===== src/rtl/chunked_adder_if.sv =====
// Operand/result bundle for chunked_adder. With CHUNKED_ADDER_OVF_EN defined the
// bundle also carries the signed-overflow flag ovf.
interface chunked_adder_if #(
    parameter int unsigned WIDTH = 16
);
    logic             start;
    logic             sub;
    logic [WIDTH-1:0] a;
    logic [WIDTH-1:0] b;
    logic             cin;
    logic             busy;
    logic             done;
    logic [WIDTH-1:0] s;
    logic             cout;
`ifdef CHUNKED_ADDER_OVF_EN
    logic             ovf;

    modport master (
        output start, sub, a, b, cin,
        input  busy, done, s, cout, ovf
    );

    modport slave (
        input  start, sub, a, b, cin,
        output busy, done, s, cout, ovf
    );
`else
    modport master (
        output start, sub, a, b, cin,
        input  busy, done, s, cout
    );

    modport slave (
        input  start, sub, a, b, cin,
        output busy, done, s, cout
    );
`endif
endinterface


===== src/rtl/chunked_adder.sv =====
// Multi-cycle add/subtract, CHUNK bits per clock with a registered ripple carry.
// Optional signed-overflow output enabled by CHUNKED_ADDER_OVF_EN.
module chunked_adder #(
    parameter int unsigned WIDTH = 16,
    parameter int unsigned CHUNK = 4
) (
    input logic           clk,
    input logic           rst_n,
    chunked_adder_if.slave bus
);

    localparam int unsigned NCH  = WIDTH / CHUNK;
    localparam int unsigned IDXW = (NCH > 1) ? $clog2(NCH) : 1;

    typedef enum logic [1:0] {
        StIdle,
        StRun,
        StDone
    } state_e;

    state_e            state_q;
    logic [IDXW-1:0]   idx_q;
    logic              carry_q;
    logic [WIDTH-1:0]  a_q;
    logic [WIDTH-1:0]  b_q;
    logic [WIDTH-1:0]  s_q;
    logic              busy_q;
    logic              done_q;
    logic              cout_q;
`ifdef CHUNKED_ADDER_OVF_EN
    logic              ovf_q;
`endif

    logic [31:0]       lsb;
    logic [CHUNK-1:0]  a_chunk;
    logic [CHUNK-1:0]  b_chunk;
    logic [CHUNK:0]    chunk_sum;
    logic              last_chunk;
    logic              msb_carry_in;

    always_comb begin
        lsb          = 32'(idx_q) * CHUNK;
        a_chunk      = a_q[lsb +: CHUNK];
        b_chunk      = b_q[lsb +: CHUNK];
        chunk_sum    = {1'b0, a_chunk} + {1'b0, b_chunk} + {{CHUNK{1'b0}}, carry_q};
        last_chunk   = (idx_q == IDXW'(NCH - 1));
        // Carry into the MSB recovered from the MSB sum bit and its operand bits.
        msb_carry_in = chunk_sum[CHUNK-1] ^ a_chunk[CHUNK-1] ^ b_chunk[CHUNK-1];
    end

    always_ff @(posedge clk or negedge rst_n) begin
        if (!rst_n) begin
            state_q <= StIdle;
            idx_q   <= '0;
            carry_q <= 1'b0;
            a_q     <= '0;
            b_q     <= '0;
            s_q     <= '0;
            busy_q  <= 1'b0;
            done_q  <= 1'b0;
            cout_q  <= 1'b0;
`ifdef CHUNKED_ADDER_OVF_EN
            ovf_q   <= 1'b0;
`endif
        end else begin
            done_q <= 1'b0;
            unique case (state_q)
                StIdle: begin
                    if (bus.start) begin
                        // Subtract is a + ~b + 1, so fold sub into b and the carry-in.
                        a_q     <= bus.a;
                        b_q     <= bus.sub ? ~bus.b : bus.b;
                        carry_q <= bus.sub | bus.cin;
                        idx_q   <= '0;
                        busy_q  <= 1'b1;
                        state_q <= StRun;
                    end
                end
                StRun: begin
                    s_q[lsb +: CHUNK] <= chunk_sum[CHUNK-1:0];
                    carry_q           <= chunk_sum[CHUNK];
                    idx_q             <= idx_q + IDXW'(1);
                    if (last_chunk) begin
                        cout_q  <= chunk_sum[CHUNK];
`ifdef CHUNKED_ADDER_OVF_EN
                        ovf_q   <= msb_carry_in ^ chunk_sum[CHUNK];
`endif
                        busy_q  <= 1'b0;
                        state_q <= StDone;
                    end
                end
                StDone: begin
                    done_q  <= 1'b1;
                    state_q <= StIdle;
                end
                default: state_q <= StIdle;
            endcase
        end
    end

`ifndef CHUNKED_ADDER_OVF_EN
    logic unused_msb_carry_in;
    assign unused_msb_carry_in = msb_carry_in;
`endif

    assign bus.busy = busy_q;
    assign bus.done = done_q;
    assign bus.s    = s_q;
    assign bus.cout = cout_q;
`ifdef CHUNKED_ADDER_OVF_EN
    assign bus.ovf  = ovf_q;
`endif

endmodule


===== src/flat_wrapper.sv =====
// flat-port wrapper written by rule: the top's interface ports become plain ports
module chunked_adder_flat 
#(
    parameter int unsigned WIDTH = 16,
    parameter int unsigned CHUNK = 4
)
  (clk, rst_n, bus_start, bus_sub, bus_a, bus_b, bus_cin, bus_busy, bus_done, bus_s, bus_cout);
  chunked_adder_if #(.WIDTH(WIDTH)) bus_i ();
  input logic clk;
  input logic rst_n;
  input wire logic [$bits(bus_i.start)-1:0] bus_start;
  input wire logic [$bits(bus_i.sub)-1:0] bus_sub;
  input wire logic [$bits(bus_i.a)-1:0] bus_a;
  input wire logic [$bits(bus_i.b)-1:0] bus_b;
  input wire logic [$bits(bus_i.cin)-1:0] bus_cin;
  output wire logic [$bits(bus_i.busy)-1:0] bus_busy;
  output wire logic [$bits(bus_i.done)-1:0] bus_done;
  output wire logic [$bits(bus_i.s)-1:0] bus_s;
  output wire logic [$bits(bus_i.cout)-1:0] bus_cout;
  assign bus_i.start = bus_start;
  assign bus_i.sub = bus_sub;
  assign bus_i.a = bus_a;
  assign bus_i.b = bus_b;
  assign bus_i.cin = bus_cin;
  assign bus_busy = bus_i.busy;
  assign bus_done = bus_i.done;
  assign bus_s = bus_i.s;
  assign bus_cout = bus_i.cout;
  chunked_adder #(.WIDTH(WIDTH), .CHUNK(CHUNK)) u_core (.clk(clk), .rst_n(rst_n), .bus(bus_i));
endmodule

===== config.mk =====
export PLATFORM = ihp-sg13g2
export DESIGN_NAME = chunked_adder_flat
export DESIGN_NICKNAME = d
export VERILOG_FILES = /design/src/rtl/chunked_adder_if.sv /design/src/rtl/chunked_adder.sv /design/src/flat_wrapper.sv
export SDC_FILE = /design/constraint.sdc
export NUM_CORES = 1
export LEC_CHECK = 0
export BUFFER_PORTS_ARGS = -buffer_cell sg13g2_buf_2
export CAP_MARGIN = 25
export CELL_PAD_IN_SITES_DETAIL_PLACEMENT = 2
export CELL_PAD_IN_SITES_GLOBAL_PLACEMENT = 2
export CORE_MARGIN = 20
export CORE_UTILIZATION = 25
export CTS_CLUSTER_SIZE = 5
export DETAILED_ROUTE_END_ITERATION = 7
export GPL_ROUTABILITY_DRIVEN = 0
export PLACE_DENSITY = 0.6
export SLEW_MARGIN = 20
export SYNTH_ARGS = -nofsm -noshare
export SYNTH_HDL_FRONTEND = slang
export SYNTH_SLANG_ARGS = --single-unit

===== constraint.sdc =====
create_clock -name clk -period 1.4 [get_ports clk]
set_input_delay 0.14 -clock clk [delete_from_list [all_inputs] [get_ports clk]]
set_output_delay 0.14 -clock clk [all_outputs]
set_load 0.01 [all_outputs]

# After elaboration in Yosys (flattened, before gate mapping)
# Index checks and enable logic that the tools add are counted.
# Widths: inputs -> output; s select.
[totals]
regBits = 56
inputBits = 37
wordCells = 44
output_inout_bits = 19
[op_classes]
bitwise = 2
addsub = 4
n_mux = 13
eq_ne = 5
n_reduce_logical = 7
shift = 4
[ops]
columns = ["cell", "count"]
rows = [
  ["$neg 4->34", 1],
  ["$shift 4x34->16 const A", 1],
  ["$shiftx 4x34->16", 1],
  ["$shiftx 16x5->4", 2],
  ["$bwmux 16", 1],
  ["$mux 16", 1],
  ["$not 16->16", 1],
  ["$pmux 2 s2", 2],
  ["$reduce_and 2->1", 4],
  ["$mux 2", 3],
  ["$add 4x4->5", 1],
  ["$add 5x1->5", 1],
  ["$eq 2x2->1 const B", 2],
  ["$mux 1", 4],
  ["$pmux 1 s2", 2],
  ["$reduce_and 3->1", 1],
  ["$add 2x1->2 const B", 1],
  ["$eq 2x1->1 const B", 1],
  ["$logic_not 2->1", 1],
  ["$ne 2x1->1 const B", 1],
  ["$ne 2x2->1 const B", 1],
  ["$reduce_bool 2->1", 1],
  ["$or 1x1->1", 1],
]

# Depth between registers and ports, before layout
# Gate-level depths: netlist (run 1).
[depth]
word_depth = 5
depth_mapped = 7
mapped_depth_nobuf = 5

# Worst setup path before layout (run 1)
# OpenSTA, ideal clock, no wires.
[synth_path]
path_kind = "register to register"
start = "register u_core.idx_q[0]"
end = "register u_core.s_q[11], in the netlist u_core.bus.s[11]"
n_path_buf = 1
setup_slack_ns = 0.068
arrival_ns = 1.190
synth_period_minus_slack_ns = 1.332
required_ns = 1.259
setup_time_ns = 0.141
path_stages_with_launch = 7
cell_sequence = "dfrbpq_1 -> buf_16 -> mux4_1 -> a22oi_1 -> a221oi_1 -> nor2_2 -> a221oi_1"
[synth_via]
elab_chain_cells = 5
elab_cells_between_ends = 8
cone_classes = "3 x add/sub; 4 x shift; 1 x mux"
[synth_rtl]
columns = ["element", "line_no", "source"]
rows = [
  ["from (decl)", "chunked_adder.sv:22", "logic [IDXW-1:0] idx_q;"],
  ["from (signal assigned)", "chunked_adder.sv:82", "idx_q <= idx_q + IDXW'(1);"],
  ["$shiftx 16x5->4 (on tied branches)", "chunked_adder.sv:43, chunked_adder.sv:44", ""],
  ["$add 4x4->5", "chunked_adder.sv:45", "chunk_sum = {1'b0, a_chunk} + {1'b0, b_chunk} + {{CHUNK{1'b0}}, carry_q};"],
  ["$add 5x1->5", "chunked_adder.sv:45", ""],
  ["$shiftx 4x34->16", "chunked_adder.sv:80", "s_q[lsb +: CHUNK] <= chunk_sum[CHUNK-1:0];"],
  ["$bwmux 16 (*)", "chunked_adder.sv:80", ""],
  ["to (signal, indexed assignment)", "chunked_adder.sv:80", ""],
  ["to (decl)", "chunked_adder.sv:26", "logic [WIDTH-1:0] s_q;"],
]
# Every way passes the cells marked *; elsewhere a longest branch is shown, timed or not.
# A chain may end at the register's enable or synchronous reset.

# Final worst setup path (run 1)
[layout_path]
start = "register u_core.idx_q[0]"
end = "register u_core.s_q[13], in the netlist u_core.bus.s[13]"
# Same word-level chain as after synthesis.

==> results_dict.tcl, run 1 <==
set metrics [dict create \
    fin_ws_ps 98.33 \
    finalSetupTns_ps 0 \
    power.density_nw_per_um2 1269 \
    postLayoutCoreUtil 0.3005 \
    fin_area_um2 5672 \
    slew_headroom 0.8990 \
    die_h_um 179.0 \
    comb_power_share 0.386 \
    hp-class "in2reg" \
    hold_slack_ps 152.9 \
    synth_cells 216 \
    swShare 0.2798 \
    slew_violations 0 \
    metal2_usage 0.09720 \
    fin_crit_sh 0.9298 \
    drtIter0Drc 31 \
    placed_area_um2 5427 \
    grt_pass1_wl_um 14570 \
    drv_fanout 0 \
    netlist_area_um2 4830 \
    cp.arrival_ps 1360 \
    ant_nets 0 \
    clk_pin_slew_ps 30 \
    use_metal4 0 \
    diodes 0 \
    clockBufferDepth 2 \
    fill_cells 1309 \
    dp_slack_ps 52.49 \
    grt-ovfl-total 0 \
    clk_latency_ps 180 \
    fmax_ghz 0.7682 \
    cts_root_buf "buf_8" \
    core_area_um2 18880 \
    synth_top_cells_by_count "dfrbpq_1 (56), mux2_1 (28), nor2_1 (28)" \
    start_util 0.2559 \
    max_cap_viol_count 0 \
    internal-power_w 0.005185 \
    ys_warn_count 1 \
    yosysTopAreaCellShare 0.5680 \
    seq_power_share 0.495 \
    wl_per_cell_um 31.80 \
    area_growth_pct 17.43 \
    io_buffers 55 \
    num_tap_cells 0 \
    clockPowerShare 0.119 \
    yosysTopAreaCell "dfrbpq_1" \
    irDropWorstVdd_mv 9.006 \
    critPathCaptureType "flip-flop" \
    synth_area_leaders "dfrbpq_1 (57%), mux2_1 (11%), xnor2_1 (6.6%), mux4_1 (6.3%), nor2_1 (4.2%)" \
    status "complete, no violations" \
    drt_pass1_iterations 4 \
    critPathLaunchType "flip-flop" \
    synth_ff_type "dfrbpq_1" \
    cts_tree "done" \
    vias_per_cell 6.136 \
    p_leak_nw 844.4 \
    vias 1853 \
    worst_pin_slew_ps 253.3 \
    dieArea_um2 32040 \
    syn_nets 253 \
    numCtsBuffers 9 \
    yosysUniqueCellTypes 22 \
    critPathKind "reg2reg" \
    hold_viol 0 \
    layout-drive-gt1-share 0.2583 \
    grt_pass1_vias 2221 \
    fin_worst_skew_ps 4.227 \
    busiest_layer "Metal2" \
    io_pins 56 \
    dp.final_hpwl_um 7625 \
    fin_nets 341 \
    ys_seq_area_frac 0.5680 \
    avgSynthCellArea_um2 22.36 \
    synth.most_common_cell "dfrbpq_1" \
    grt_use_metal3 0.07379 \
    fin_crit_ps 1302 \
    h-tree-depth 3 \
    die_w_um 179.0 \
    grt_max_degree 9 \
    drc 0 \
    synth-seq-cells 56 \
    finalWirelength_um 9604 \
    antenna_found_initial 0 \
    p_switching_w 0.002015 \
    required_ps 1460 \
    placementRows 36 \
    final-setup-viol-count 0 \
    track_usage 0.04216 \
    clock_sinks 56 \
    crit_fanout 7 \
]
[sequential cells by signal, summed over array words and instances, names as in the netlist]
register and flops:
u_core.a_q 16, u_core.state_q 2, u_core.carry_q 1, u_core.bus.busy 1
u_core.bus.s 16, u_core.idx_q 2, u_core.bus.done 1, u_core.bus.cout 1
u_core.b_q 16
[final cells by class]
cell class                 instances  area [µm²]  share of cell area
sequential                        56        2743              0.4837
multi-input combinational        142        1891              0.3333
timing repair buffer              88       787.5              0.1388
clock buffer                       9       212.3             0.03743
inverter                           7       38.10            0.006718
[power groups by stage]
| stage | Sequential, W | Combinational, W | Clock [W] |
|---|---|---|---|
| after CTS | 0.00359 | 0.00274 | 0.000889 |
| after global routing | 0.00364 | 0.00311 | 0.000945 |
| after detailed placement | 0.00361 | 0.00273 | 0 |
| after global placement | 0.00361 | 0.00267 | 0 |
| after floorplan | 0.00353 | 0.00197 | 0 |
| final | 0.00356 | 0.00278 | 0.000855 |
[path summary, 6_finish.rpt]
| path | startpoint | end | cells after the start | slack, ps |
|---|---|---|---|---|
| min in group asynchronous | rst_n | u_core.bus.s[12] | 1 | 200 |
| worst max-delay path | u_core.idx_q[0] | u_core.bus.s[13] | 6 | 100 |
| worst min-delay path | bus_a[11] | u_core.a_q[11] | 2 | 150 |
| max in group asynchronous | rst_n | u_core.bus.s[14] | 3 | 760 |
| worst max register to register | u_core.idx_q[0] | u_core.bus.s[13] | 6 | 100 |
| worst min register to register | u_core.b_q[2] | u_core.b_q[2] | 2 | 310 |
[layout by cell type (no fill, tap or decap), drive strengths merged]
master	Yosys	routed
buf	11	97
dfrbpq	56	56
nor2	29	29
mux2	28	28
xnor2	22	22
a21oi	20	20
mux4	8	8
inv	7	7
o21ai	6	6
a221oi	5	5
nand2b	4	4
a22oi	4	4
nand2	4	4
nor2b	3	3
nor3	2	2
and2	2	2
a21o	2	2
xor2	2	2
or2	1	1
[critical path, stage by stage (launching register included)]
cell and delay (ps):
dfrbpq_1 200, buf_2 150, buf_1 150, and2_1 120
nand2b_1 160, inv_1 210, mux2_1 200
[metal layers]
| layer | wire length, µm | share of wire |
|---|---|---|
| Metal2 | 4814 | 0.50 |
| Metal5 | 0 | 0 |
| Metal3 | 4749 | 0.49 |
| Metal4 | 40 | 0.0042 |
[stage by stage]
stage	cells	power (W)
floorplan	216	0.005502
global placement	289	0.006282
detailed placement	289	0.006334
CTS	298	0.007218
global route	302	0.007692
finish	302	0.007200
[repair_timing]
action | 4_1_cts | 5_1_grt
setup endpoints to repair | 0 | 10
hold buffers | 0 | 0
setup buffers | 0 | 4
gates resized for setup | 0 | 1
[kinds of logic (layout without fill, tap and decap cells)]
logic type             Yosys count  after routing  synth area share
XOR/XNOR                        24             24           0.07213
flip-flops                      56             56            0.5680
multiplexers                    36             36            0.1683
AO/OA/AOI/OAI                   37             37           0.07811
AND/OR/NAND/NOR                 45             45           0.07288
buffers and inverters           18            104           0.04057
No activity file was read; power rests on OpenSTA's default activity.
==> inputs of run 2 (changes only) <==
- GPL_TIMING_DRIVEN: default -> 0
==> run 2 against run 1 <==
The run now ends with setup timing unresolved. Cell area rose by 3.7%. Worst setup slack lost 110 ps. Cell count is 3.3% higher. First-iteration DRC count is 87% higher. Fmax shrank 7.5%. Wire length is 8.8% higher. Clock skew fell by 0.82 ps. Hold slack worse by 1.2 ps. Critical endpoint is now u_core.bus.s[7]. Global-route usage is 0.33 points higher. Non-clock buffer count increased by 10. Largest cell class unchanged.
==> results_dict.tcl, run 2 (same netlist as run 1, synthesis figures left out) <==
set metrics [dict create \
    status "complete, but fails checks" \
    violations "setup timing" \
    wl_metal2_um 5428 \
    vias 1865 \
    cts_tree "done" \
    drv_fanout 0 \
    clk_pin_slew_ps 30 \
    finalWirelength_um 10450 \
    track_usage 0.04541 \
    worst_pin_slew_ps 314.0 \
    power.density_nw_per_um2 1279 \
    placementRows 36 \
    placed_area_um2 5450 \
    max_cap_viol_count 0 \
    slew_violations 0 \
    p_leak_nw 835.4 \
    antenna_found_initial 0 \
    required_ps 1440 \
    final_cell_mix "buf_2 (57), dfrbpq_1 (54), buf_1 (34), mux2_1 (28), nor2_1 (27)" \
    h-tree-depth 3 \
    io_buffers 54 \
    fill_cells 1301 \
    area_growth_pct 21.83 \
    critPathCaptureType "flip-flop" \
    final-setup-viol-count 1 \
    num_tap_cells 0 \
    io_pins 56 \
    die_w_um 179.0 \
    metal4_length_um 22 \
    fin_worst_skew_ps 3.412 \
    top_layer_used "Metal4" \
    stdcell_count 312 \
    fmax_ghz 0.7108 \
    critPathLaunchType "flip-flop" \
    slew_headroom 0.8748 \
    clock_sinks 56 \
    cp_num_buf_inv 3 \
    diodes 0 \
    metal3WireLength_um 4999 \
    hp-class "in2reg" \
    drc 0 \
    numCtsBuffers 9 \
    ant_nets 0 \
    crit_chain "buf_16, mux4_1, o21ai_1, a221oi_1, buf_2, buf_1, a221oi_1" \
    core_area_um2 18880 \
    wl_per_cell_um 33.49 \
    fin_nets 351 \
    cts_root_buf "buf_8" \
    slowest_delay_ps 290 \
    layout-drive-gt1-share 0.2596 \
    crit_top_cell "a221oi_1" \
    vias_per_cell 5.978 \
    drtIter0Drc 58 \
    cp_slowest_cell "mux4_1" \
    grt_max_degree 9 \
    hold_viol 0 \
    cp.arrival_ps 1450 \
    rsz0062_at_grt "true" \
    critPathKind "reg2reg" \
    dieArea_um2 32040 \
    start_util 0.2559 \
    crit_fanout 5 \
    grt-ovfl-total 0 \
    final_common_cell "buf_2" \
    grt_pass1_wl_um 15560 \
    clockBufferDepth 2 \
    placedCellCount 288 \
    dp.final_hpwl_um 8009 \
    fin_crit_sh 1.005 \
    irDropWorstVdd_mv 11.06 \
    fin_area_um2 5884 \
    clk_latency_ps 180 \
    drt_pass1_iterations 4 \
    die_h_um 179.0 \
    fin_crit_ps 1407 \
    grt_pass1_vias 2272 \
    cp_top_family "compound AO/OA/AOI/OAI gates" \
    fin_ws_ps -6.911 \
]
==> run 2: cell count changes in the layout (fill, tap and decap cells not counted), sizes merged <==
cell / previous run / this run
buf: 97 / 107
==> run 2: final cells by class <==
cell class	instances	area, µm²	area share
clock buffers	9	212.3	0.03608
flip-flops and latches	56	2747	0.4669
plain buffers	11	163.3	0.02775
repair buffers	87	803.8	0.1366
multi-input cells	142	1920	0.3262
inverters	7	38.10	0.006475
==> run 2: per-stage QoR <==
stage	hold WS [ps]	setup TNS (ps)	power (W)	worst slack (ps)	utilization
3_3_place_gp	293.7	-1430	0.006257	-281.5	0.2818
3_5_place_dp	296.1	-4841	0.006359	-515.6	0.2887
5_1_grt	136.8	-149.1	0.007979	-58.77	0.3117
4_1_cts	142.3	0	0.007426	17.79	0.3060
2_1_floorplan	237.0	0	0.005502	68.39	-
6_report	151.7	-6.911	0.007528	-6.911	0.3117
==> run 2: layer usage <==
metal | vias to the layer above | GRT usage
Metal2 | 857 | 0.1088
Metal5 | - | 0
Metal4 | 0 | 0
Metal1 | 1005 | -
Metal3 | 3 | 0.07633
==> run 2: what timing repair did <==
action	in CTS	in global routing
endpoints found under the setup margin	20	18
resized for setup	10	7
pin swaps	4	6
setup buffers	8	7
hold buffers	0	0
==> run 2: power breakdown <==
group          switching (W)  internal [W]
combinational        0.00150       0.00164
clock               0.000381      0.000474
sequential          0.000262       0.00327
==> run 2: final timing paths <==
kind | depth (start not counted) | end | slack, ps | from
max | 7 | u_core.bus.s[7] | -7 | u_core.idx_q[0]
min | 2 | u_core.a_q[7] | 150 | bus_a[7]
max reg2reg | 7 | u_core.bus.s[7] | -7 | u_core.idx_q[0]
min reg2reg | 2 | u_core.bus.cout | 310 | u_core.bus.cout
max in group asynchronous | 5 | u_core.b_q[1] | 380 | rst_n
min in group asynchronous | 3 | u_core.bus.s[14] | 420 | rst_n
==> run 2: worst reg2reg max path, stage delays in order, from the launching register on <==
cell	delay (ps)
dfrbpq_2	200
buf_16	80
mux4_1	290
o21ai_1	190
a221oi_1	170
buf_2	140
buf_1	80
a221oi_1	120
==> inputs of run 3 (changes only) <==
- CORE_ASPECT_RATIO: default -> 1.1
- PLACE_DENSITY: 0.6 -> default
- PLACE_DENSITY_LB_ADDON: default -> 0.1
==> run 3 against run 2 <==
The flow now finishes without violations. Sequential share of layout area decreased by 0.16 points. Worst setup slack better by 36 ps. Clock-buffer cell count did not move. First-iteration DRC count is 24% lower. Global-route usage hardly changed. Wire length grew 1.6%. Utilization is 0.81 points higher. Via count decreased by 0.54%. Critical path depth increased by 1. Die area about the same. Largest cell class unchanged.
==> results_dict.tcl, run 3 (same netlist as run 1, synthesis figures left out) <==
set metrics [dict create \
    metal4_length_um 2 \
    max_cap_viol_count 0 \
    grt_max_degree 9 \
    cp_top_family "compound AO/OA/AOI/OAI gates" \
    worst_pin_slew_ps 462.5 \
    fin_worst_skew_ps 3.199 \
    status "complete, no violations" \
    hold_depth 2 \
    wl_per_cell_um 33.92 \
    clock_sinks 56 \
    rr_endpoint "u_core.bus.s[11]" \
    placementRows 37 \
    fmax_ghz 0.7293 \
    grt_pass1_wl_um 15620 \
    metal3WireLength_um 4905 \
    fill_cells 1262 \
    clk_pin_slew_ps 30 \
    drtIter0Drc 44 \
    drt_pass1_iterations 3 \
    grt_pass1_vias 2192 \
    drv_fanout 0 \
    hp-class "in2reg" \
    start_util 0.2616 \
    slowest_delay_ps 260 \
    critPathLaunchType "flip-flop" \
    clk_latency_ps 180 \
    die_h_um 185.8 \
    area_growth_pct 22.24 \
    rsz0062_at_grt "true" \
    cts_tree "done" \
    final_common_cell "buf_2" \
    vias 1855 \
    placed_area_um2 5450 \
    crit_top_cell "a221oi_1" \
    drc 0 \
    dp.final_hpwl_um 8170 \
    dp_slack_ps -573.0 \
    cp_slowest_cell "mux4_1" \
    core_area_um2 18460 \
    hold_slack_ps 150.1 \
    finalWirelength_um 10620 \
    hold_end "u_core.a_q[1]" \
    track_usage 0.04581 \
    h-tree-depth 3 \
    cts_root_buf "buf_8" \
    diodes 0 \
    final-setup-viol-count 0 \
    io_pins 56 \
    fin_ws_ps 28.89 \
    required_ps 1440 \
    critPathKind "reg2reg" \
    fin_crit_ps 1371 \
    fin_crit_sh 0.9794 \
    grt-ovfl-total 0 \
    clockBufferDepth 2 \
    final_cell_mix "buf_2 (58), dfrbpq_1 (54), buf_1 (34), nor2_1 (28), mux2_1 (28)" \
    crit_chain "buf_16, buf_8, mux4_1, a22oi_1, a221oi_1, buf_2, nor2_2, a221oi_1" \
    fin_area_um2 5904 \
    antenna_found_initial 0 \
    slew_violations 0 \
    r2r_cells 8 \
    critPathCaptureType "flip-flop" \
    cp_num_buf_inv 3 \
    timing.rr.start "u_core.idx_q[0]" \
    reg2reg_slack_ps 30 \
    num_tap_cells 0 \
    die_w_um 172.5 \
    io_buffers 54 \
    numCtsBuffers 9 \
    ant_nets 0 \
    hold_viol 0 \
    vias_per_cell 5.927 \
    dieArea_um2 32050 \
    cp.arrival_ps 1410 \
    crit_fanout 5 \
    fin_nets 352 \
    layout-drive-gt1-share 0.2524 \
    hold_start "bus_a[1]" \
    slew_headroom 0.8155 \
    ctsHoldBuffers 0 \
    postLayoutCoreUtil 0.3198 \
    wl_metal2_um 5709 \
]
==> run 3: changes by cell type in the layout (fill, tap and decap cells not counted), sizes merged <==
| cell | previous run | this run |
|---|---|---|
| buf | 107 | 108 |
==> run 3: layer usage <==
metal	vias to the layer above	track usage	part of all wire
Metal1	1003	-	-
Metal2	850	0.1102	0.54
Metal3	2	0.07643	0.46
Metal4	0	0	0.00019
Metal5	-	0	0
==> run 3: worst max path at each step <==
| stage | start | endpoint | slack [ps] | cells past startpoint |
|---|---|---|---|---|
| finish | u_core.idx_q[0] | u_core.bus.s[11] | 30 | 8 |
| global route | u_core.idx_q[0] | u_core.bus.s[11] | -90 | 8 |
| CTS | u_core.idx_q[0] | u_core.bus.s[11] | -20 | 8 |
| detailed placement | u_core.idx_q[0] | u_core.bus.s[11] | -570 | 8 |
| global placement | u_core.idx_q[1] | u_core.bus.s[11] | -320 | 6 |
| floorplan | u_core.idx_q[0] | u_core.bus.s[11] | 70 | 6 |
==> run 3: area by class of cell <==
type                            count  area [µm²]  share of cell area
Sequential cell                    56        2747              0.4653
Buffer                             11       157.9             0.02674
Inverter                            7       38.10            0.006454
Multi-Input combinational cell    142        1903              0.3224
Timing Repair Buffer               88       845.5              0.1432
Clock buffer                        9       212.3             0.03596
==> run 3: through the flow <==
stage	instances	setup TNS, ps
3_5_place_dp	288	-6171
5_1_grt	313	-266.5
4_1_cts	302	-16.34
6_report	313	0
3_3_place_gp	270	-1856
2_1_floorplan	216	0
==> run 3: what timing repair did <==
item	CTS	global route
endpoints found under the hold margin	0	0
setup buffers	5	14
gates resized for setup	11	3
pin swaps	6	8
setup endpoints to repair	26	18
Power of run 3 is not shown: default switching activity piles up to over one toggle a cycle in this logic, so the estimate is an artifact.
